The PDK used here is IHP SG13G2 with a modified .lib file: the timing, capacitance and power values were changed, while the .lef, .gds and wire RC files are unchanged. All results below are for the modified .lib, and differ from what the original PDK gives.

<file path="config.mk">
export PLATFORM = ihp-sg13g2
export DESIGN_NAME = mad_array_sequencer
export DESIGN_NICKNAME = d
export VERILOG_FILES = /design/src/rtl/mad_array_sequencer.sv
export SDC_FILE = /design/constraint.sdc
export NUM_CORES = 1
export LEC_CHECK = 0
export BUFFER_PORTS_ARGS = -buffer_cell sg13g2_buf_4
export CORE_UTILIZATION = 55
export CTS_BUF_LIST = sg13g2_buf_8
export DETAILED_ROUTE_END_ITERATION = 12
export GPL_TIMING_DRIVEN = 0
export LIB_FILES = /design/modified/sg13g2_stdcell_typ_1p20V_25C.lib
export PLACE_DENSITY = 0.85
export SYNTH_ARGS = -nofsm -noshare
export SYNTH_HDL_FRONTEND = slang
export SYNTH_SLANG_ARGS = --single-unit
</file>
<file path="constraint.sdc">
create_clock -name clk -period 2.66 [get_ports clk]
set_clock_uncertainty 0.1 [all_clocks]
set_input_delay 0.266 -clock clk [delete_from_list [all_inputs] [get_ports clk]]
set_output_delay 0.266 -clock clk [all_outputs]
set_load 0.02 [all_outputs]
</file>
<file path="src/rtl/mad_array_sequencer.sv">
// mad_array_sequencer: clocked front/back stage for the combinational multiply/divide array (optional MAD_DIVZERO_DETECT_EN)
module mad_array_sequencer #(
    parameter int N             = 4,
    parameter int SETTLE_CYCLES = 4
) (
    input  logic           clk,
    input  logic           rst,
    input  logic           req_valid,
    output logic           req_ready,
    input  logic           req_mul,
    input  logic [2*N-1:0] req_a,
    input  logic [N-1:0]   req_b,
    output logic [N-1:0]   arr_x,
    output logic [N-1:0]   arr_y,
    output logic [2*N-1:0] arr_p,
    output logic           arr_mul_bar,
    input  logic [2*N-1:0] arr_prod,
    input  logic [N-1:0]   arr_q,
    input  logic [N-1:0]   arr_r,
    output logic           res_valid,
    input  logic           res_ready,
    output logic [2*N-1:0] res_data,
    output logic           res_ovf,
    output logic           res_dz
);
    localparam int CW = $clog2(SETTLE_CYCLES + 1);

    typedef enum logic [1:0] {IDLE, SETTLE, HOLD} state_t;

    state_t         state, state_nx;
    logic [CW-1:0]  cnt;
    logic           mul_bar;
    logic [2*N-1:0] a_r;
    logic [N-1:0]   b_r;
    logic           accept, dz;

    assign accept = (state == IDLE) && req_valid;
`ifdef MAD_DIVZERO_DETECT_EN
    assign dz = !req_mul && (req_b == '0);
`else
    assign dz = 1'b0;
`endif

    // mode register reset to multiply keeps every array output at 0 after reset
    assign arr_mul_bar = mul_bar;
    assign arr_x       = mul_bar ? b_r : a_r[N-1:0];
    assign arr_y       = mul_bar ? '0 : b_r;
    assign arr_p       = mul_bar ? a_r : '0;

    // state register
    always_ff @(posedge clk) begin
        if (rst) state <= IDLE;
        else     state <= state_nx;
    end

    // next state and handshake outputs
    always_comb begin
        state_nx  = state;
        req_ready = state == IDLE;
        res_valid = state == HOLD;
        case (state)
            IDLE:    if (req_valid) state_nx = dz ? HOLD : SETTLE;
            SETTLE:  if (cnt == '0) state_nx = HOLD;
            HOLD:    if (res_ready) state_nx = IDLE;
            default: state_nx = IDLE;
        endcase
    end

    // operand capture, settle countdown and result capture
    always_ff @(posedge clk) begin
        if (rst) begin
            cnt      <= '0;
            mul_bar  <= 1'b0;
            a_r      <= '0;
            b_r      <= '0;
            res_data <= '0;
            res_ovf  <= 1'b0;
            res_dz   <= 1'b0;
        end else if (accept) begin
            mul_bar <= !req_mul;
            a_r     <= req_a;
            b_r     <= req_b;
            cnt     <= CW'(SETTLE_CYCLES - 1);
            if (dz) begin
                res_data <= {req_a[N-1:0], {N{1'b1}}};
                res_ovf  <= 1'b0;
                res_dz   <= 1'b1;
            end
        end else if (state == SETTLE) begin
            cnt <= cnt - 1'b1;
            if (cnt == '0) begin
                res_data <= mul_bar ? {arr_r, arr_q} : arr_prod;
                res_ovf  <= mul_bar && (a_r[2*N-1:N] >= b_r);
                res_dz   <= 1'b0;
            end
        end
    end
endmodule

</file>
<file path="ihp-sg13g2_excerpts/config.mk">
# Some lines of ihp-sg13g2/config.mk
# The design's config.mk overrides what is set with ?=.
export DONT_USE_CELLS += \
sg13g2_lgcp_1 \
sg13g2_sighold \
sg13g2_slgcp_1 \
sg13g2_dfrbp_2
export MIN_ROUTING_LAYER    ?= Metal2
export MAX_ROUTING_LAYER    ?= Metal5
</file>
<file path="ihp-sg13g2_excerpts/tech.lef">
# Some lines of ihp-sg13g2/lef/sg13g2_tech.lef
LAYER Metal2
  TYPE ROUTING ;
  DIRECTION VERTICAL ;
  PITCH 0.48 ;
  WIDTH 0.20 ;
END Metal2
LAYER Metal3
  TYPE ROUTING ;
  DIRECTION HORIZONTAL ;
  PITCH 0.42 ;
  WIDTH 0.20 ;
END Metal3
LAYER Metal4
  TYPE ROUTING ;
  DIRECTION VERTICAL ;
  PITCH 0.48 ;
  WIDTH 0.20 ;
END Metal4
LAYER Metal5
  TYPE ROUTING ;
  DIRECTION HORIZONTAL ;
  PITCH 0.42 ;
  WIDTH 0.20 ;
END Metal5
# Some lines of ihp-sg13g2/lef/sg13g2_stdcell.lef
SITE CoreSite
  CLASS CORE ;
  SIZE 0.48 BY 3.78 ;
END CoreSite
</file>
<file path="ihp-sg13g2_excerpts/setRC.tcl">
# Some lines of ihp-sg13g2/setRC.tcl
# Resistance in kohm and capacitance in pF, per um of wire. Final timing uses extracted values instead.
set_layer_rc -layer Metal2 -resistance 2.53519E-03 -capacitance 1.69121E-04
set_layer_rc -layer Metal3 -resistance 1.54329E-03 -capacitance 1.82832E-04
set_layer_rc -layer Metal4 -resistance 6.31424E-04 -capacitance 1.66454E-04
set_layer_rc -layer Metal5 -resistance 6.84051E-04 -capacitance 8.57431E-05
set_wire_rc -signal -resistance 2.07259E-03 -capacitance 1.73072E-04
set_wire_rc -clock -resistance 2.48603E-03 -capacitance 1.44812E-04
</file>
<file path="ihp-sg13g2_excerpts/modified/cells.lib">
/* Modified .lib (not the original IHP SG13G2 values) */
/* Excerpt of the modified library that the flow read. Cells: for some kinds of gate, the type with
   the most total area after synthesis of run 1. It also covers part of the worst setup path after
   synthesis of run 1. Some of that path's arcs have their delay table, with only the index points
   near the path's slews and loads. Further tables are examples, with their first few index points
   only. Everything else is left out. */
/* /design/modified/sg13g2_stdcell_typ_1p20V_25C.lib (modified) */
library (sg13g2_stdcell_typ_1p20V_25C) {
  delay_model : table_lookup;
  capacitive_load_unit (1,pf);
  leakage_power_unit : "1pW";
  time_unit : "1ns";
  voltage_unit : "1V";
  nom_voltage : 1.2;
  power_lut_template (POWER_7x7ds1) {
    variable_1 : input_transition_time;
    variable_2 : total_output_net_capacitance;
  }
  lu_table_template (TIMING_DELAY_7x7ds1) {
    variable_1 : input_net_transition;
    variable_2 : total_output_net_capacitance;
  }
  power_lut_template (passive_POWER_7x1ds1) {
    variable_1 : input_transition_time;
  }
  cell (sg13g2_a21oi_1) {
    area : 9.072;
    cell_leakage_power : 265.587;
    pin (Y) {
      direction : "output";
      function : "!((A1*A2)+B1)";
      max_capacitance : 0.3;
      timing () {
        related_pin : "A1";
        timing_sense : negative_unate;
        timing_type : combinational;
        cell_rise (TIMING_DELAY_7x7ds1) {
          index_1 ("0.0186, 0.0966, 0.174");
          index_2 ("0.001, 0.0234");
          values ( \
            "0.0445647, 0.169768", \
            "0.0690154, 0.200604", \
            "0.0823998, 0.226529" \
          );
        }
      }
    }
    pin (A1) {
      direction : "input";
      capacitance : 0.00286322;
      rise_capacitance : 0.00283662;
      fall_capacitance : 0.00288982;
    }
    pin (A2) {
      direction : "input";
      capacitance : 0.00289702;
      rise_capacitance : 0.00294103;
      fall_capacitance : 0.002853;
    }
    pin (B1) {
      direction : "input";
      capacitance : 0.00273438;
      rise_capacitance : 0.00280136;
      fall_capacitance : 0.0026674;
    }
  }
  cell (sg13g2_and2_1) {
    area : 9.072;
    cell_leakage_power : 316.503;
    pin (X) {
      direction : "output";
      function : "(A*B)";
      max_capacitance : 0.3;
      timing () {
        related_pin : "B";
        timing_sense : positive_unate;
        timing_type : combinational;
        cell_rise (TIMING_DELAY_7x7ds1) {
          index_1 ("0.0186, 0.0966, 0.174");
          index_2 ("0.001, 0.0234");
          values ( \
            "0.0588175, 0.115957", \
            "0.0844791, 0.142274", \
            "0.101974, 0.160763" \
          );
        }
      }
    }
    pin (A) {
      direction : "input";
      capacitance : 0.00315277;
      rise_capacitance : 0.00315502;
      fall_capacitance : 0.00315052;
    }
    pin (B) {
      direction : "input";
      capacitance : 0.00314479;
      rise_capacitance : 0.00321098;
      fall_capacitance : 0.0030786;
    }
  }
  cell (sg13g2_buf_2) {
    area : 9.072;
    pin (X) {
      direction : "output";
      function : "A";
      max_capacitance : 0.6;
      timing () {
        related_pin : "A";
        timing_sense : positive_unate;
        timing_type : combinational;
        cell_rise (TIMING_DELAY_7x7ds1) {
          index_1 ("0.0186, 0.0966");
          index_2 ("0.001, 0.0468");
          values ( \
            "0.0751315, 0.169111", \
            "0.125301, 0.220729" \
          );
        }
      }
    }
    pin (A) {
      direction : "input";
      capacitance : 0.00275022;
      rise_capacitance : 0.00279615;
      fall_capacitance : 0.0027043;
    }
  }
  cell (sg13g2_buf_4) {
    area : 14.5152;
    pin (X) {
      direction : "output";
      function : "A";
      max_capacitance : 1.2;
      timing () {
        related_pin : "A";
        timing_sense : positive_unate;
        timing_type : combinational;
        cell_rise (TIMING_DELAY_7x7ds1) {
          index_1 ("0.0966, 0.174");
          index_2 ("0.001, 0.0936, 0.156");
          values ( \
            "0.150833, 0.253734, 0.312417", \
            "0.190372, 0.296588, 0.355044" \
          );
        }
      }
    }
    pin (A) {
      direction : "input";
      capacitance : 0.00388726;
      rise_capacitance : 0.00405216;
      fall_capacitance : 0.00372237;
    }
  }
  cell (sg13g2_buf_8) {
    area : 23.5872;
    cell_leakage_power : 1267.62;
    pin (X) {
      direction : "output";
      function : "A";
      max_capacitance : 2.4;
    }
    pin (A) {
      direction : "input";
      capacitance : 0.00899407;
      rise_capacitance : 0.00914429;
      fall_capacitance : 0.00884386;
    }
  }
  cell (sg13g2_dfrbpq_1) {
    area : 48.9888;
    cell_leakage_power : 949.56;
    pin (Q) {
      direction : "output";
      function : "IQ";
      max_capacitance : 0.3;
      timing () {
        related_pin : "CLK";
        timing_sense : non_unate;
        timing_type : rising_edge;
        cell_rise (TIMING_DELAY_7x7ds1) {
          index_1 ("0.0186, 0.0966");
          index_2 ("0.0234, 0.039, 0.0648, 0.108");
          values ( \
            "0.190538, 0.22779, 0.289598, 0.392404", \
            "0.223344, 0.260695, 0.322196, 0.42507" \
          );
        }
      }
    }
    pin (CLK) {
      direction : "input";
      capacitance : 0.00304665;
      rise_capacitance : 0.00326629;
      fall_capacitance : 0.0027904;
      internal_power () {
        rise_power (passive_POWER_7x1ds1) {
          index_1 ("0.0186, 0.0966");
          values ( \
            "0.0125934, 0.012153" \
          );
        }
      }
    }
    pin (D) {
      direction : "input";
      capacitance : 0.00156158;
      rise_capacitance : 0.00155048;
      fall_capacitance : 0.00157269;
    }
    pin (RESET_B) {
      direction : "input";
      capacitance : 0.00559533;
      rise_capacitance : 0.00560625;
      fall_capacitance : 0.00558622;
    }
    ff (IQ,IQN) {
      clear : "RESET_B'";
      clocked_on : "CLK";
      next_state : "D";
    }
  }
  cell (sg13g2_inv_1) {
    area : 5.4432;
    cell_leakage_power : 124.746;
    pin (Y) {
      direction : "output";
      function : "!(A)";
      max_capacitance : 0.3;
      timing () {
        related_pin : "A";
        timing_sense : negative_unate;
        timing_type : combinational;
        cell_rise (TIMING_DELAY_7x7ds1) {
          index_1 ("0.0186, 0.0966");
          index_2 ("0.001, 0.0234, 0.039");
          values ( \
            "0.0263228, 0.108668, 0.164015", \
            "0.0509868, 0.163045, 0.220598" \
          );
        }
      }
    }
    pin (A) {
      direction : "input";
      capacitance : 0.00367034;
      rise_capacitance : 0.00373658;
      fall_capacitance : 0.00360411;
    }
  }
  cell (sg13g2_mux2_1) {
    area : 18.144;
    cell_leakage_power : 312.851;
    pin (X) {
      direction : "output";
      function : "(!S*A0)+(S*A1)";
      max_capacitance : 0.3;
      timing () {
        related_pin : "A0";
        timing_sense : positive_unate;
        timing_type : combinational;
        cell_rise (TIMING_DELAY_7x7ds1) {
          index_1 ("0.0186, 0.0966, 0.174");
          index_2 ("0.001, 0.0234");
          values ( \
            "0.0567666, 0.107509", \
            "0.0822841, 0.133266", \
            "0.0996486, 0.151272" \
          );
        }
      }
      internal_power () {
        related_pin : "S";
        rise_power (POWER_7x7ds1) {
          index_1 ("0.0186, 0.0966, 0.174");
          index_2 ("0.001, 0.0234");
          values ( \
            "0.00953061, 0.00993024", \
            "0.0094347, 0.00981407", \
            "0.00940194, 0.00970697" \
          );
        }
      }
    }
    pin (A0) {
      direction : "input";
      capacitance : 0.00291958;
      rise_capacitance : 0.00296416;
      fall_capacitance : 0.00287498;
    }
    pin (A1) {
      direction : "input";
      capacitance : 0.00302884;
      rise_capacitance : 0.00307325;
      fall_capacitance : 0.00298444;
    }
    pin (S) {
      direction : "input";
      capacitance : 0.00530283;
      rise_capacitance : 0.00535142;
      fall_capacitance : 0.00525423;
    }
  }
  cell (sg13g2_nand2_1) {
    area : 7.2576;
    cell_leakage_power : 177.928;
    pin (Y) {
      direction : "output";
      function : "!(A*B)";
      max_capacitance : 0.3;
      timing () {
        related_pin : "A";
        timing_sense : negative_unate;
        timing_type : combinational;
        cell_rise (TIMING_DELAY_7x7ds1) {
          index_1 ("0.0186, 0.0966, 0.174");
          index_2 ("0.001, 0.0234");
          values ( \
            "0.0233995, 0.0894661", \
            "0.0450168, 0.133398", \
            "0.0558047, 0.168207" \
          );
        }
      }
      internal_power () {
        related_pin : "B";
        rise_power (POWER_7x7ds1) {
          index_1 ("0.0186, 0.0966");
          index_2 ("0.001, 0.0234");
          values ( \
            "0.00143861, 0.00154742", \
            "0.00132611, 0.00144703" \
          );
        }
      }
    }
    pin (A) {
      direction : "input";
      capacitance : 0.00323224;
      rise_capacitance : 0.00327896;
      fall_capacitance : 0.00318553;
    }
    pin (B) {
      direction : "input";
      capacitance : 0.00333549;
      rise_capacitance : 0.00346755;
      fall_capacitance : 0.00320342;
    }
  }
  cell (sg13g2_nor2_1) {
    area : 7.2576;
    cell_leakage_power : 159.213;
    pin (Y) {
      direction : "output";
      function : "!(A+B)";
      max_capacitance : 0.3;
      timing () {
        related_pin : "A";
        timing_sense : negative_unate;
        timing_type : combinational;
        cell_rise (TIMING_DELAY_7x7ds1) {
          index_1 ("0.0186, 0.0966, 0.174");
          index_2 ("0.001, 0.0234");
          values ( \
            "0.0423674, 0.174646", \
            "0.0662667, 0.20608", \
            "0.0792527, 0.233508" \
          );
        }
      }
    }
    pin (A) {
      direction : "input";
      capacitance : 0.00416573;
      rise_capacitance : 0.00412669;
      fall_capacitance : 0.00420478;
    }
    pin (B) {
      direction : "input";
      capacitance : 0.00399911;
      rise_capacitance : 0.00410009;
      fall_capacitance : 0.00389812;
    }
  }
  cell (sg13g2_o21ai_1) {
    area : 9.072;
    cell_leakage_power : 182.362;
    pin (Y) {
      direction : "output";
      function : "!((A1+A2)*B1)";
      max_capacitance : 0.3;
      timing () {
        related_pin : "A1";
        timing_sense : negative_unate;
        timing_type : combinational;
        cell_rise (TIMING_DELAY_7x7ds1) {
          index_1 ("0.0186, 0.0966, 0.174");
          index_2 ("0.001, 0.0234");
          values ( \
            "0.0601573, 0.201264", \
            "0.0858135, 0.230429", \
            "0.102496, 0.255389" \
          );
        }
      }
    }
    pin (A1) {
      direction : "input";
      capacitance : 0.00337155;
      rise_capacitance : 0.00346418;
      fall_capacitance : 0.00327892;
    }
    pin (A2) {
      direction : "input";
      capacitance : 0.0033406;
      rise_capacitance : 0.00352754;
      fall_capacitance : 0.00315366;
    }
    pin (B1) {
      direction : "input";
      capacitance : 0.00320963;
      rise_capacitance : 0.00329962;
      fall_capacitance : 0.00311964;
    }
  }
  cell (sg13g2_or4_1) {
    area : 14.5152;
    cell_leakage_power : 331.371;
    pin (X) {
      direction : "output";
      function : "(A+B+C+D)";
      max_capacitance : 0.3;
      timing () {
        related_pin : "A";
        timing_sense : positive_unate;
        timing_type : combinational;
        cell_rise (TIMING_DELAY_7x7ds1) {
          index_1 ("0.0186, 0.0966, 0.174");
          index_2 ("0.001, 0.0234, 0.039");
          values ( \
            "0.0709275, 0.144051, 0.190445", \
            "0.116162, 0.189124, 0.235534", \
            "0.147419, 0.221678, 0.267919" \
          );
        }
      }
    }
    pin (A) {
      direction : "input";
      capacitance : 0.00323481;
      rise_capacitance : 0.00325127;
      fall_capacitance : 0.00321835;
    }
    pin (B) {
      direction : "input";
      capacitance : 0.00312144;
      rise_capacitance : 0.00316531;
      fall_capacitance : 0.00307757;
    }
    pin (C) {
      direction : "input";
      capacitance : 0.00308049;
      rise_capacitance : 0.00314421;
      fall_capacitance : 0.00301677;
    }
    pin (D) {
      direction : "input";
      capacitance : 0.00297786;
      rise_capacitance : 0.00310821;
      fall_capacitance : 0.00284751;
    }
  }
  cell (sg13g2_tiehi) {
    area : 7.2576;
    cell_leakage_power : 99.293;
    pin (L_HI) {
      direction : "output";
      function : "1";
    }
  }
  cell (sg13g2_xnor2_1) {
    area : 14.5152;
    cell_leakage_power : 253.197;
    pin (Y) {
      direction : "output";
      function : "!(A^B)";
      max_capacitance : 0.3;
      timing () {
        related_pin : "A";
        timing_sense : non_unate;
        timing_type : combinational;
        cell_rise (TIMING_DELAY_7x7ds1) {
          index_1 ("0.0186, 0.0966");
          index_2 ("0.001, 0.0234");
          values ( \
            "0.0603797, 0.206921", \
            "0.090951, 0.242627" \
          );
        }
      }
    }
    pin (A) {
      direction : "input";
      capacitance : 0.00567801;
      rise_capacitance : 0.00571153;
      fall_capacitance : 0.00564449;
    }
    pin (B) {
      direction : "input";
      capacitance : 0.00513919;
      rise_capacitance : 0.00516071;
      fall_capacitance : 0.00511768;
    }
  }
}
</file>
The following results are with the modified .lib, not the original.
Use of the excerpt's cells after synthesis of run 1
{"cell_type": "dfrbpq_1", "n": 27, "total_area_um2": 1322.7}
{"cell_type": "mux2_1", "n": 13, "total_area_um2": 235.9}
{"cell_type": "nand2_1", "n": 24, "total_area_um2": 174.2}
{"cell_type": "a21oi_1", "n": 17, "total_area_um2": 154.2}
{"cell_type": "nor2_1", "n": 13, "total_area_um2": 94.3}
{"cell_type": "and2_1", "n": 8, "total_area_um2": 72.6}
{"cell_type": "buf_8", "n": 2, "total_area_um2": 47.2}
{"cell_type": "buf_4", "n": 3, "total_area_um2": 43.5}
{"cell_type": "buf_2", "n": 4, "total_area_um2": 36.3}
{"cell_type": "o21ai_1", "n": 2, "total_area_um2": 18.1}
{"cell_type": "inv_1", "n": 3, "total_area_um2": 16.3}
{"cell_type": "or4_1", "n": 1, "total_area_um2": 14.5}
{"cell_type": "xnor2_1", "n": 1, "total_area_um2": 14.5}
{"cell_type": "tiehi", "n": 1, "total_area_um2": 7.3}
{"cell_type": "other types (14)", "n": 41, "total_area_um2": 415.5}
{"cell_type": "all cells", "n": 160, "total_area_um2": 2667.1}

Slew, load and delay along the worst setup path after synthesis of run 1
No wires, ideal clock.
{"block": "synth_launch", "path_type": "reg2out", "launch_clk_at_ns": 0.0000}
{"cell_type": "dfrbpq_1", "arc": "CLK -> Q", "edges": "rise -> rise", "input_slew_ns": 0.0000, "fanout": 6, "load_pF": 0.0438, "arc_delay_ns": 0.2316}
{"cell_type": "buf_4", "arc": "A -> X", "edges": "rise -> rise", "input_slew_ns": 0.1591, "fanout": 10, "load_pF": 0.0510, "arc_delay_ns": 0.2397}
{"cell_type": "buf_2", "arc": "A -> X", "edges": "rise -> rise", "input_slew_ns": 0.0948, "fanout": 10, "load_pF": 0.0357, "arc_delay_ns": 0.1964}
{"cell_type": "and2_1", "arc": "B -> X", "edges": "rise -> rise", "input_slew_ns": 0.1121, "fanout": 1, "load_pF": 0.0200, "arc_delay_ns": 0.1372}
{"block": "synth_capture", "t_arrival_ns": 0.8049, "required_time_ns": 2.2940, "path_slack_ns": 1.4891}

The following results are with the modified .lib, not the original.
==> results.ini, run 1 <==
[sta]
shortest_clock_period_the_worst_path_allows_after_layout_ns=2.00
rsz0062_at_grt=no
finalHoldViolations=0
final-setup-viol-count=0
max_freq_mhz=501
tightest_slew_ns=0.296
fanout_violations=0
slew_headroom_pct=88.2
sum_neg_setup_slack_ns=0
finalCritPeriodShare_pct=75.1
slew_viol_final=0

[routing]
drt_pre_antenna_iters=4
num_vias=1319
detailedRoute.firstIterationViolations=75
postRouteAntennaNets=0
avgRoutedWirePerCell_um=22.8
vias_per_cell=5.09
remaining_drc_errors=0
totalWireLength_mm=5.90

[clocking]
cts_resized=0
number_of_buffers_inserted_during_clock_tree_synthesis=5
ctsHoldBuffers=0
tritoncts=done
h-tree-depth=2
cts.root.buffer_cell=sg13g2_buf_8
cts.path.max_buffers=2
post_cts_setup_buffers=0
clock-sinks=27
clk-insertion-delay-late_ns=0.20
clk_pin_slew_worst_paths_ns=0.04

[yosys]
synth.area.top_cells=sg13g2_dfrbpq_1, sg13g2_mux2_1, sg13g2_nand2_1
compound_gate_portion_of_the_synthesized_area_pct=6.87
syn-mean-instance-area_um2=16.7
synth_area_mm2=0.00267
synth_simple_gate_area_share_pct=28.0
synth-seq-area-share_pct=49.6
synthFlopType=sg13g2_dfrbpq_1
synth.most_common_cell=sg13g2_dfrbpq_1
synth_warnings=1
synth_top_area_cell=sg13g2_dfrbpq_1
synth_commonest_cells=sg13g2_dfrbpq_1, sg13g2_nand2_1, sg13g2_a21oi_1, sg13g2_mux2_1, sg13g2_nor2_1
combinational_family_with_the_most_area_after_synthesis=simple AND/OR/NAND/NOR gates
synth_cells=160
synth_mux_area_share_pct=8.84
ys_ff_latch=27
synthXorXnorAreaFrac_pct=0.544
synth_top_area_share_pct=49.6
synth.lib_cells_used.distinct=28

[floorplanning]
die_width_um=105
die-area_mm2=0.0109
num_rows=18
placeable_core_area_mm2=0.00470
io_pins=62
taps=0
initial_utilization_pct=56.7
die_h_um=105

[power]
report.power.total_mw=1.15
part_of_the_power_in_registers_pct=60.2
p_clk_share_pct=22.3
p_int_uw=939
vdd_drop_max_mv=3.87
power.static_leakage_nw=151
netSwitchingFraction_pct=18.6
share_comb_of_total_power_pct=17.5
power_switching_uw=215
powerDensity_mw_per_mm2=296

[global_route]
grt_antenna_before_repair=0
number_of_global_route_vias_before_repair=1339
grt_pass1_wl_mm=9.09
gr-usage-all-layers_pct=7.83
global_route_overflow=0
grt_start_max_net_pins=9

[finish]
fin_util_pct=82.8
finalNetCount=293
area_growth_syn_to_layout_pct=46.0
drive_gt1_share_pct=33.2
finish.cell_count_without_fillers=259
stdcell_area_mm2=0.00389
antenna_cells=0

[setup_path]
timing.critical_path.from_type=flip-flop
critical_path.reg2reg.endpoint=res_data[2]
crit_fanout=8
setup.worst_path.start=arr_mul_bar
worst-endpoint-arrival_ns=1.63
endpoint_kind=output port
setup_slack_of_the_most_critical_reg_to_reg_path_ns=1.42
reg2reg_depth=6
cp_data_required_time_ns=2.29
r2r-start=state[0]
end_point_of_the_critical_path=arr_p[0]
crit_type=flip-flop to output port

[placement]
place.detailed.instances=253
port-buffer-count=59
gpl.final_weighted_congestion=0.506
postPlaceCellArea_mm2=0.00377
detailedPlacementHpwl_mm=5.01

[outcome]
run_status=finished clean

[hold_path]
holdCritStartpoint=req_a[0]
hold_path_class=input pin to flip-flop

[flow_run]
maxCapViolations=0

==> per-layer routing <==
metal,vias up,wire length [um],track usage [%]
Metal1,719,-,-
Metal2,579,3390,21.2
Metal3,21,2400,11.4
Metal4,0,109,0
Metal5,-,0,0
==> critical path, cell delays in order, from the launching register on <==
cell and delay (ns):
sg13g2_dfrbpq_1 0.23, sg13g2_buf_4 0.19, sg13g2_buf_1 0.29, sg13g2_buf_2 0.22, sg13g2_buf_1 0.24, sg13g2_and2_1 0.12
sg13g2_buf_4 0.13
==> registers in the layout (all words and copies together), names as in the netlist <==
register     cells
res_ovf          1
state            2
a_r              8
res_data         8
cnt              3
arr_mul_bar      1
b_r              4
==> how the worst min path moves through the flow <==
| stage | endpoint | slack [ns] | cells after the start |
|---|---|---|---|
| finish | a_r[0] | 0.14 | 3 |
| global route | b_r[2] | 0.13 | 3 |
| CTS | a_r[0] | 0.13 | 3 |
| detailed placement | a_r[5] | 0.16 | 2 |
| global placement | res_ovf | 0.16 | 2 |
| floorplan | a_r[4] | 0.15 | 2 |
==> layout by cell type, fill, tap and decap left out, types with 2 or more instances in the layout <==
cell type,count
sg13g2_nor2_1,13
sg13g2_buf_8,7
sg13g2_nor3_1,7
sg13g2_nor2b_1,8
sg13g2_nand3_1,2
sg13g2_tiehi,27
sg13g2_dfrbpq_1,27
sg13g2_nand2_2,2
sg13g2_nor3_2,2
sg13g2_and2_1,8
sg13g2_inv_1,4
sg13g2_nor2_2,8
sg13g2_buf_1,9
sg13g2_mux2_1,13
sg13g2_o21ai_1,2
sg13g2_nand2b_1,5
sg13g2_a21oi_1,17
sg13g2_buf_4,62
sg13g2_nand2_1,24
sg13g2_buf_2,4
==> power groups by stage <==
stage / sequential [mW] / combinational [mW] / clock, mW
detailed placement: 0.703 / 0.201 / 0
global route: 0.698 / 0.217 / 0.278
CTS: 0.695 / 0.202 / 0.265
global placement: 0.702 / 0.190 / 0
floorplan: 0.706 / 0.106 / 0
finish: 0.695 / 0.201 / 0.258
==> logic make-up (layout without fill, tap and decap cells) <==
group / Yosys count / after routing
AO/OA/AOI/OAI: 20 / 20
XOR/XNOR: 1 / 1
buffers and inverters: 13 / 86
flip-flops: 27 / 27
multiplexers: 13 / 13
other: 2 / 28
AND/OR/NAND/NOR: 84 / 84
==> metrics by stage <==
| step | setup WS, ns | hold WS (ns) |
|---|---|---|
| 2_1_floorplan | 1.49 | 0.150 |
| 3_3_place_gp | 1.37 | 0.159 |
| 3_5_place_dp | 0.858 | 0.163 |
| 4_1_cts | 0.639 | 0.133 |
| 5_1_grt | 0.531 | 0.133 |
| 6_report | 0.663 | 0.142 |
==> area by class of cell <==
cell class	count	area [um2]
inverter	3	16.3
clock inverter	1	5.44
multi-input combinational	118	1180
fill	190	809
sequential	27	1320
tie	28	203
timing repair buffer	67	914
buffer	10	134
clock buffer	5	118
Power figures use the tool's default switching activity.
==> run 2: changes to the inputs <==
--- a/config.mk
+++ b/config.mk
@@ -5,13 +5,14 @@
 export SDC_FILE = /design/constraint.sdc
 export NUM_CORES = 1
 export LEC_CHECK = 0
+export ABC_AREA = 1
 export BUFFER_PORTS_ARGS = -buffer_cell sg13g2_buf_4
-export CORE_UTILIZATION = 55
+export CORE_UTILIZATION = 51
 export CTS_BUF_LIST = sg13g2_buf_8
 export DETAILED_ROUTE_END_ITERATION = 12
 export GPL_TIMING_DRIVEN = 0
 export LIB_FILES = /design/modified/sg13g2_stdcell_typ_1p20V_25C.lib
-export PLACE_DENSITY = 0.85
+export PLACE_DENSITY = 0.8
 export SYNTH_ARGS = -nofsm -noshare
 export SYNTH_HDL_FRONTEND = slang
 export SYNTH_SLANG_ARGS = --single-unit
==> constraint.sdc (replaced) <==
create_clock -name clk -period 2.08 [get_ports clk]
set_clock_uncertainty 0.1 [all_clocks]
set_input_delay 0.208 -clock clk [delete_from_list [all_inputs] [get_ports clk]]
set_output_delay 0.208 -clock clk [all_outputs]
set_load 0.02 [all_outputs]
The following results are with the modified .lib, not the original.
==> results.ini, run 2 <==
[clocking]
cts.root.buffer_cell=sg13g2_buf_8
tritoncts=done
clk_pin_slew_worst_paths_ns=0.04  ; about the same
cts_resized=0  ; unchanged
ctsHoldBuffers=0  ; unchanged
post_cts_setup_buffers=0  ; unchanged
clk-insertion-delay-late_ns=0.20  ; about the same
h-tree-depth=2  ; unchanged
cts.path.max_buffers=2  ; unchanged
number_of_buffers_inserted_during_clock_tree_synthesis=5  ; unchanged
clock-sinks=27  ; unchanged

[routing]
remaining_drc_errors=0  ; unchanged
totalWireLength_mm=5.76  ; -2.3%
vias_per_cell=4.87  ; -4.3%
drt_pre_antenna_iters=4  ; unchanged
avgRoutedWirePerCell_um=20.9  ; -8.3%
postRouteAntennaNets=0  ; unchanged
num_vias=1345  ; +2.0%
detailedRoute.firstIterationViolations=54  ; -28%

[yosys]
syn-mean-instance-area_um2=14.6  ; -12%
ys_ff_latch=27  ; unchanged
synth_top_area_cell=sg13g2_dfrbpq_1
synth_top_area_share_pct=51.3  ; +1.7 points
synth.lib_cells_used.distinct=20  ; -29%
synth-seq-area-share_pct=51.3  ; +1.7 points
synth.most_common_cell=sg13g2_a21oi_1
synth.area.top_cells=sg13g2_dfrbpq_1, sg13g2_a21oi_1, sg13g2_o21ai_1
synth_area_mm2=0.00258  ; -3.4%
synth_commonest_cells=sg13g2_a21oi_1, sg13g2_dfrbpq_1, sg13g2_o21ai_1, sg13g2_nand2_1, sg13g2_inv_1
synth_warnings=1  ; unchanged
synth_cells=176  ; +10%
synthFlopType=sg13g2_dfrbpq_1

[finish]
drive_gt1_share_pct=27.9  ; -5.3 points
n_fill_cell=235  ; +24%
finish.cell_count_without_fillers=276  ; +6.6%
antenna_cells=0  ; unchanged
finalNetCount=310  ; +5.8%
top_regs=a_r: 8 flops, res_data: 8 flops, b_r: 4 flops
layout_common_cells=sg13g2_buf_4, sg13g2_a21oi_1, sg13g2_dfrbpq_1, sg13g2_tiehi, sg13g2_o21ai_1
layout_commonest_cell=sg13g2_buf_4
area_growth_syn_to_layout_pct=48.2

[floorplanning]
placeable_core_area_mm2=0.00480  ; +2.1%
die-area_mm2=0.0113  ; +2.8%
die_h_um=106  ; +1.4%
io_pins=62  ; unchanged
initial_utilization_pct=53.7  ; -3.0 points
num_rows=18  ; unchanged
taps=0  ; unchanged
die_width_um=106  ; +1.4%

[placement]
gpl.final_weighted_congestion=0.551  ; +8.8%
place_worst_setup_slack_ns=0.390  ; -0.468 ns
detailedPlacementHpwl_mm=4.76  ; -5.1%
port-buffer-count=60  ; +1.7%
place.detailed.instances=270  ; +6.7%

[sta]
slew_headroom_pct=89.2  ; +1.0 points
final_critical_path_setup_slack_ns=0.165  ; -0.498 ns
finalCritPeriodShare_pct=92.1
final.hold.worst_slack_ns=0.0593  ; -0.0823 ns
max_freq_mhz=522
fanout_violations=0  ; unchanged
finalHoldViolations=0  ; unchanged
slew_viol_final=0  ; unchanged
sum_neg_setup_slack_ns=0  ; unchanged
tightest_slew_ns=0.271  ; -0.0250 ns
final-setup-viol-count=0  ; unchanged
shortest_clock_period_the_worst_path_allows_after_layout_ns=1.91
rsz0062_at_grt=no

[outcome]
run_status=finished clean

[global_route]
grt_start_max_net_pins=9  ; unchanged
global_route_overflow=0  ; unchanged
grt_pass1_wl_mm=9.12  ; +0.32%
number_of_global_route_vias_before_repair=1427  ; +6.6%
grt_antenna_before_repair=0  ; unchanged
gr-usage-all-layers_pct=7.54  ; -0.29 points

[power]
powerDensity_mw_per_mm2=385  ; +30%
vdd_drop_max_mv=1.93  ; -50%
p_int_mw=1.19  ; +26%
power.static_leakage_nw=156  ; +3.2%
part_of_the_power_in_registers_pct=60.2  ; about the same
share_comb_of_total_power_pct=17.3  ; -0.2 points
power_switching_uw=282  ; +31%
report.power.total_mw=1.47  ; +27%
netSwitchingFraction_pct=19.2  ; +0.55 points
p_clk_share_pct=22.4  ; about the same

[setup_path]
endpoint_kind=output port
crit_type=flip-flop to output port
worst-endpoint-arrival_ns=1.61  ; -0.02 ns
timing.critical_path.from_type=flip-flop
crit_fanout=8  ; unchanged
cp_data_required_time_ns=1.77  ; -0.52 ns

[hold_path]
hold_path_class=input pin to flip-flop

[flow_run]
maxCapViolations=0  ; unchanged

## run 2: cell types whose count changed after synthesis, moves of 5 or more
cell,previous run,this run
sg13g2_a21oi_1,17,38
sg13g2_inv_1,3,18
sg13g2_mux2_1,13,0
sg13g2_nor2_2,8,1
sg13g2_nor2b_1,8,3
sg13g2_nor3_1,7,1
sg13g2_o21ai_1,2,24
## run 2: stage by stage
stage	area [um2]	util (%)
after global placement	3640	75.7
after floorplan	2770	-
after CTS	3820	79.5
final	3820	79.5
after global routing	3820	79.5
after detailed placement	3690	76.9
## run 2: cell families after synthesis
group	synth area share (%)
compound gates	21.8
other cells	0.563
simple gates	18.5
flops	51.3
buf+inv	7.75
## run 2: final timing paths
| kind | start | endpoint | slack [ns] | cells after the start |
|---|---|---|---|---|
| max reg2reg | cnt[0] | res_data[6] | 0.76 | 7 |
| min | req_mul | arr_mul_bar | 0.06 | 2 |
| max | arr_mul_bar | arr_x[2] | 0.17 | 7 |
| min reg2reg | res_data[3] | res_data[3] | 0.17 | 2 |
## run 2: final cells by class
class	count	area, um2	share of cell area [%]
Clock buffer	5	118	3.09
Timing Repair Buffer	68	929	24.3
Buffer	9	87.1	2.28
Inverter	20	112	2.95
Clock inverter	1	5.44	0.143
Multi-Input combinational cell	118	1040	27.2
Tie cell	28	203	5.32
Sequential cell	27	1320	34.6
## run 2: power by group through the flow
stage               logic [mW]  registers, mW  clock network [mW]
floorplan                0.124          0.898                   0
global placement         0.244          0.894                   0
detailed placement       0.254          0.895                   0
CTS                      0.256          0.885               0.334
global route             0.277          0.888               0.356
finish                   0.255          0.885               0.330
## run 2: routing by layer
metal | wire, um | GRT usage (%)
Metal4 | 73 | 0
Metal3 | 2450 | 11.6
Metal2 | 3240 | 19.5
Metal5 | 0 | 0
## run 2: critical path: stages (launching register included)
cell and delay (ns):
sg13g2_dfrbpq_1 0.21, sg13g2_buf_2 0.15, sg13g2_buf_1 0.24, sg13g2_buf_2 0.21, sg13g2_buf_1 0.27, sg13g2_nand2_1 0.10
sg13g2_o21ai_1 0.05, sg13g2_buf_4 0.16
==> run 3: changes to the inputs <==
--- a/config.mk
+++ b/config.mk
@@ -7,6 +7,7 @@
 export LEC_CHECK = 0
 export ABC_AREA = 1
 export BUFFER_PORTS_ARGS = -buffer_cell sg13g2_buf_4
+export CORE_MARGIN = 35
 export CORE_UTILIZATION = 51
 export CTS_BUF_LIST = sg13g2_buf_8
 export DETAILED_ROUTE_END_ITERATION = 12
The following results are with the modified .lib, not the original.
==> results.ini, run 3 (synthesis gave the netlist of run 2 again) <==
[setup_path]
cpPeakStageDelay_ns=0.27  ; about the same
worst-endpoint-arrival_ns=1.62  ; about the same
timing.critical_path.from_type=flip-flop
setup.worst_path.start=arr_mul_bar
crit_fanout=8  ; unchanged
crit_type=flip-flop to output port
endpoint_kind=output port
critPathSlowestCell=sg13g2_buf_1
worstPathCellList=buf_2 -> buf_1 -> buf_2 -> buf_1 -> nand2_1 -> o21ai_1 -> buf_4
crit_path_buffers_inverters=5  ; unchanged
cp_top_family=buffers and inverters
cp_data_required_time_ns=1.77  ; about the same
r2r-start=cnt[0]

[placement]
detailedPlacementHpwl_mm=5.96  ; +25%
gpl.final_weighted_congestion=0.548  ; -0.54%
postPlaceCellArea_mm2=0.00369  ; unchanged
port-buffer-count=60  ; unchanged
place.detailed.instances=270  ; unchanged

[sta]
slew_viol_final=0  ; unchanged
rsz0062_at_grt=no
slew_headroom_pct=89.5  ; +0.28 points
finalHoldViolations=0  ; unchanged
tightest_slew_ns=0.264  ; -0.00696 ns
final.hold.worst_slack_ns=0.0586  ; -0.000678 ns
finalCritPeriodShare_pct=92.6  ; +0.55 points
sum_neg_setup_slack_ns=0  ; unchanged
fanout_violations=0  ; unchanged
final-setup-viol-count=0  ; unchanged
max_freq_mhz=519  ; -0.60%
shortest_clock_period_the_worst_path_allows_after_layout_ns=1.93  ; +0.0115 ns

[floorplanning]
num_rows=18  ; unchanged
io_pins=62  ; unchanged
die_h_um=141  ; +33%
die-area_mm2=0.0199  ; +77%
initial_utilization_pct=53.7  ; unchanged
die_width_um=141  ; +33%
taps=0  ; unchanged
placeable_core_area_mm2=0.00480  ; unchanged

[power]
part_of_the_power_in_registers_pct=60.0  ; -0.2 points
share_comb_of_total_power_pct=17.5  ; +0.2 points
power_switching_uw=287  ; +1.7%
netSwitchingFraction_pct=19.5  ; +0.26 points
powerDensity_mw_per_mm2=386  ; +0.33%
p_int_mw=1.19  ; about the same
vdd_drop_max_mv=3.37  ; +74%
p_clk_share_pct=22.5  ; about the same
power.static_leakage_nw=157  ; +0.87%

[routing]
postRouteAntennaNets=0  ; unchanged
drt_pre_antenna_iters=4  ; unchanged
totalWireLength_mm=6.84  ; +19%
num_vias=1345  ; unchanged
detailedRoute.firstIterationViolations=86  ; +59%
avgRoutedWirePerCell_um=24.8  ; +19%
vias_per_cell=4.87  ; unchanged
remaining_drc_errors=0  ; unchanged

[clocking]
cts_resized=0  ; unchanged
tritoncts=done
cts.path.max_buffers=2  ; unchanged
h-tree-depth=2  ; unchanged
post_cts_setup_buffers=0  ; unchanged
clk-insertion-delay-late_ns=0.21  ; about the same
clock-sinks=27  ; unchanged
ctsHoldBuffers=0  ; unchanged
number_of_buffers_inserted_during_clock_tree_synthesis=5  ; unchanged
cts.root.buffer_cell=sg13g2_buf_8
clk_pin_slew_worst_paths_ns=0.04  ; about the same

[finish]
area_growth_syn_to_layout_pct=48.2  ; unchanged
drive_gt1_share_pct=27.9  ; unchanged
antenna_cells=0  ; unchanged
stdcell_area_mm2=0.00382  ; unchanged
n_fill_cell=225  ; -4.3%
layout_common_cells=sg13g2_buf_4, sg13g2_a21oi_1, sg13g2_dfrbpq_1, sg13g2_tiehi, sg13g2_o21ai_1
finalNetCount=310  ; unchanged
layout_commonest_cell=sg13g2_buf_4
finish.cell_count_without_fillers=276  ; unchanged
top_regs=a_r: 8 flops, res_data: 8 flops, b_r: 4 flops

[global_route]
grt_antenna_before_repair=0  ; unchanged
grt_start_max_net_pins=9  ; unchanged
number_of_global_route_vias_before_repair=1441  ; +0.98%
grt_pass1_wl_mm=10.3  ; +13%
global_route_overflow=0  ; unchanged
gr-usage-all-layers_pct=4.81  ; -2.7 points

[outcome]
run_status=finished clean

[hold_path]
holdCritStartpoint=rst
hold_path_class=input pin to flip-flop

[flow_run]
maxCapViolations=0  ; unchanged

==> run 3: power groups by stage <==
stage | sequential (mW) | clock, mW | combinational, mW
6_report | 0.885 | 0.331 | 0.258
5_1_grt | 0.887 | 0.357 | 0.285
4_1_cts | 0.885 | 0.338 | 0.261
3_5_place_dp | 0.895 | 0 | 0.260
3_3_place_gp | 0.894 | 0 | 0.249
2_1_floorplan | 0.898 | 0 | 0.124
==> run 3: layer usage <==
metal	share of wire [%]	GRT usage [%]	wire length [um]
Metal2	57	12.1	3870
Metal3	43	7.61	2930
Metal4	0.64	0	44
Metal5	0	0	0
==> run 3: path summary, 6_finish.rpt <==
| path | end | depth (start not counted) | slack [ns] |
|---|---|---|---|
| min reg2reg | res_data[3] | 2 | 0.17 |
| max reg2reg | res_data[6] | 7 | 0.74 |
| max | arr_x[2] | 7 | 0.15 |
| min | res_data[3] | 2 | 0.06 |
==> run 3: final cells by class <==
class / instances / area, um2 / area share (%)
Buffer: 9 / 87.1 / 2.28
Timing Repair Buffer: 68 / 929 / 24.3
Sequential cell: 27 / 1320 / 34.6
Clock inverter: 1 / 5.44 / 0.143
Tie cell: 28 / 203 / 5.32
Clock buffer: 5 / 118 / 3.09
Multi-Input combinational cell: 118 / 1040 / 27.2
Inverter: 20 / 112 / 2.95
==> run 3: worst reg2reg max path, stage by stage, from the launching register on <==
cell	delay, ns
sg13g2_dfrbpq_1	0.18
sg13g2_inv_2	0.05
sg13g2_nand3b_1	0.16
sg13g2_nor2_2	0.16
sg13g2_buf_8	0.15
sg13g2_buf_1	0.23
sg13g2_nand2b_2	0.09
sg13g2_a21oi_1	0.10
==> run 3: per-stage QoR <==
step,utilization [%],worst slack (ns),power (mW)
final,79.5,0.154,1.47
after global routing,79.5,0.0128,1.53
after CTS,79.5,0.131,1.48
after detailed placement,76.9,0.364,1.15
after global placement,75.7,0.791,1.14
after floorplan,-,0.958,1.02
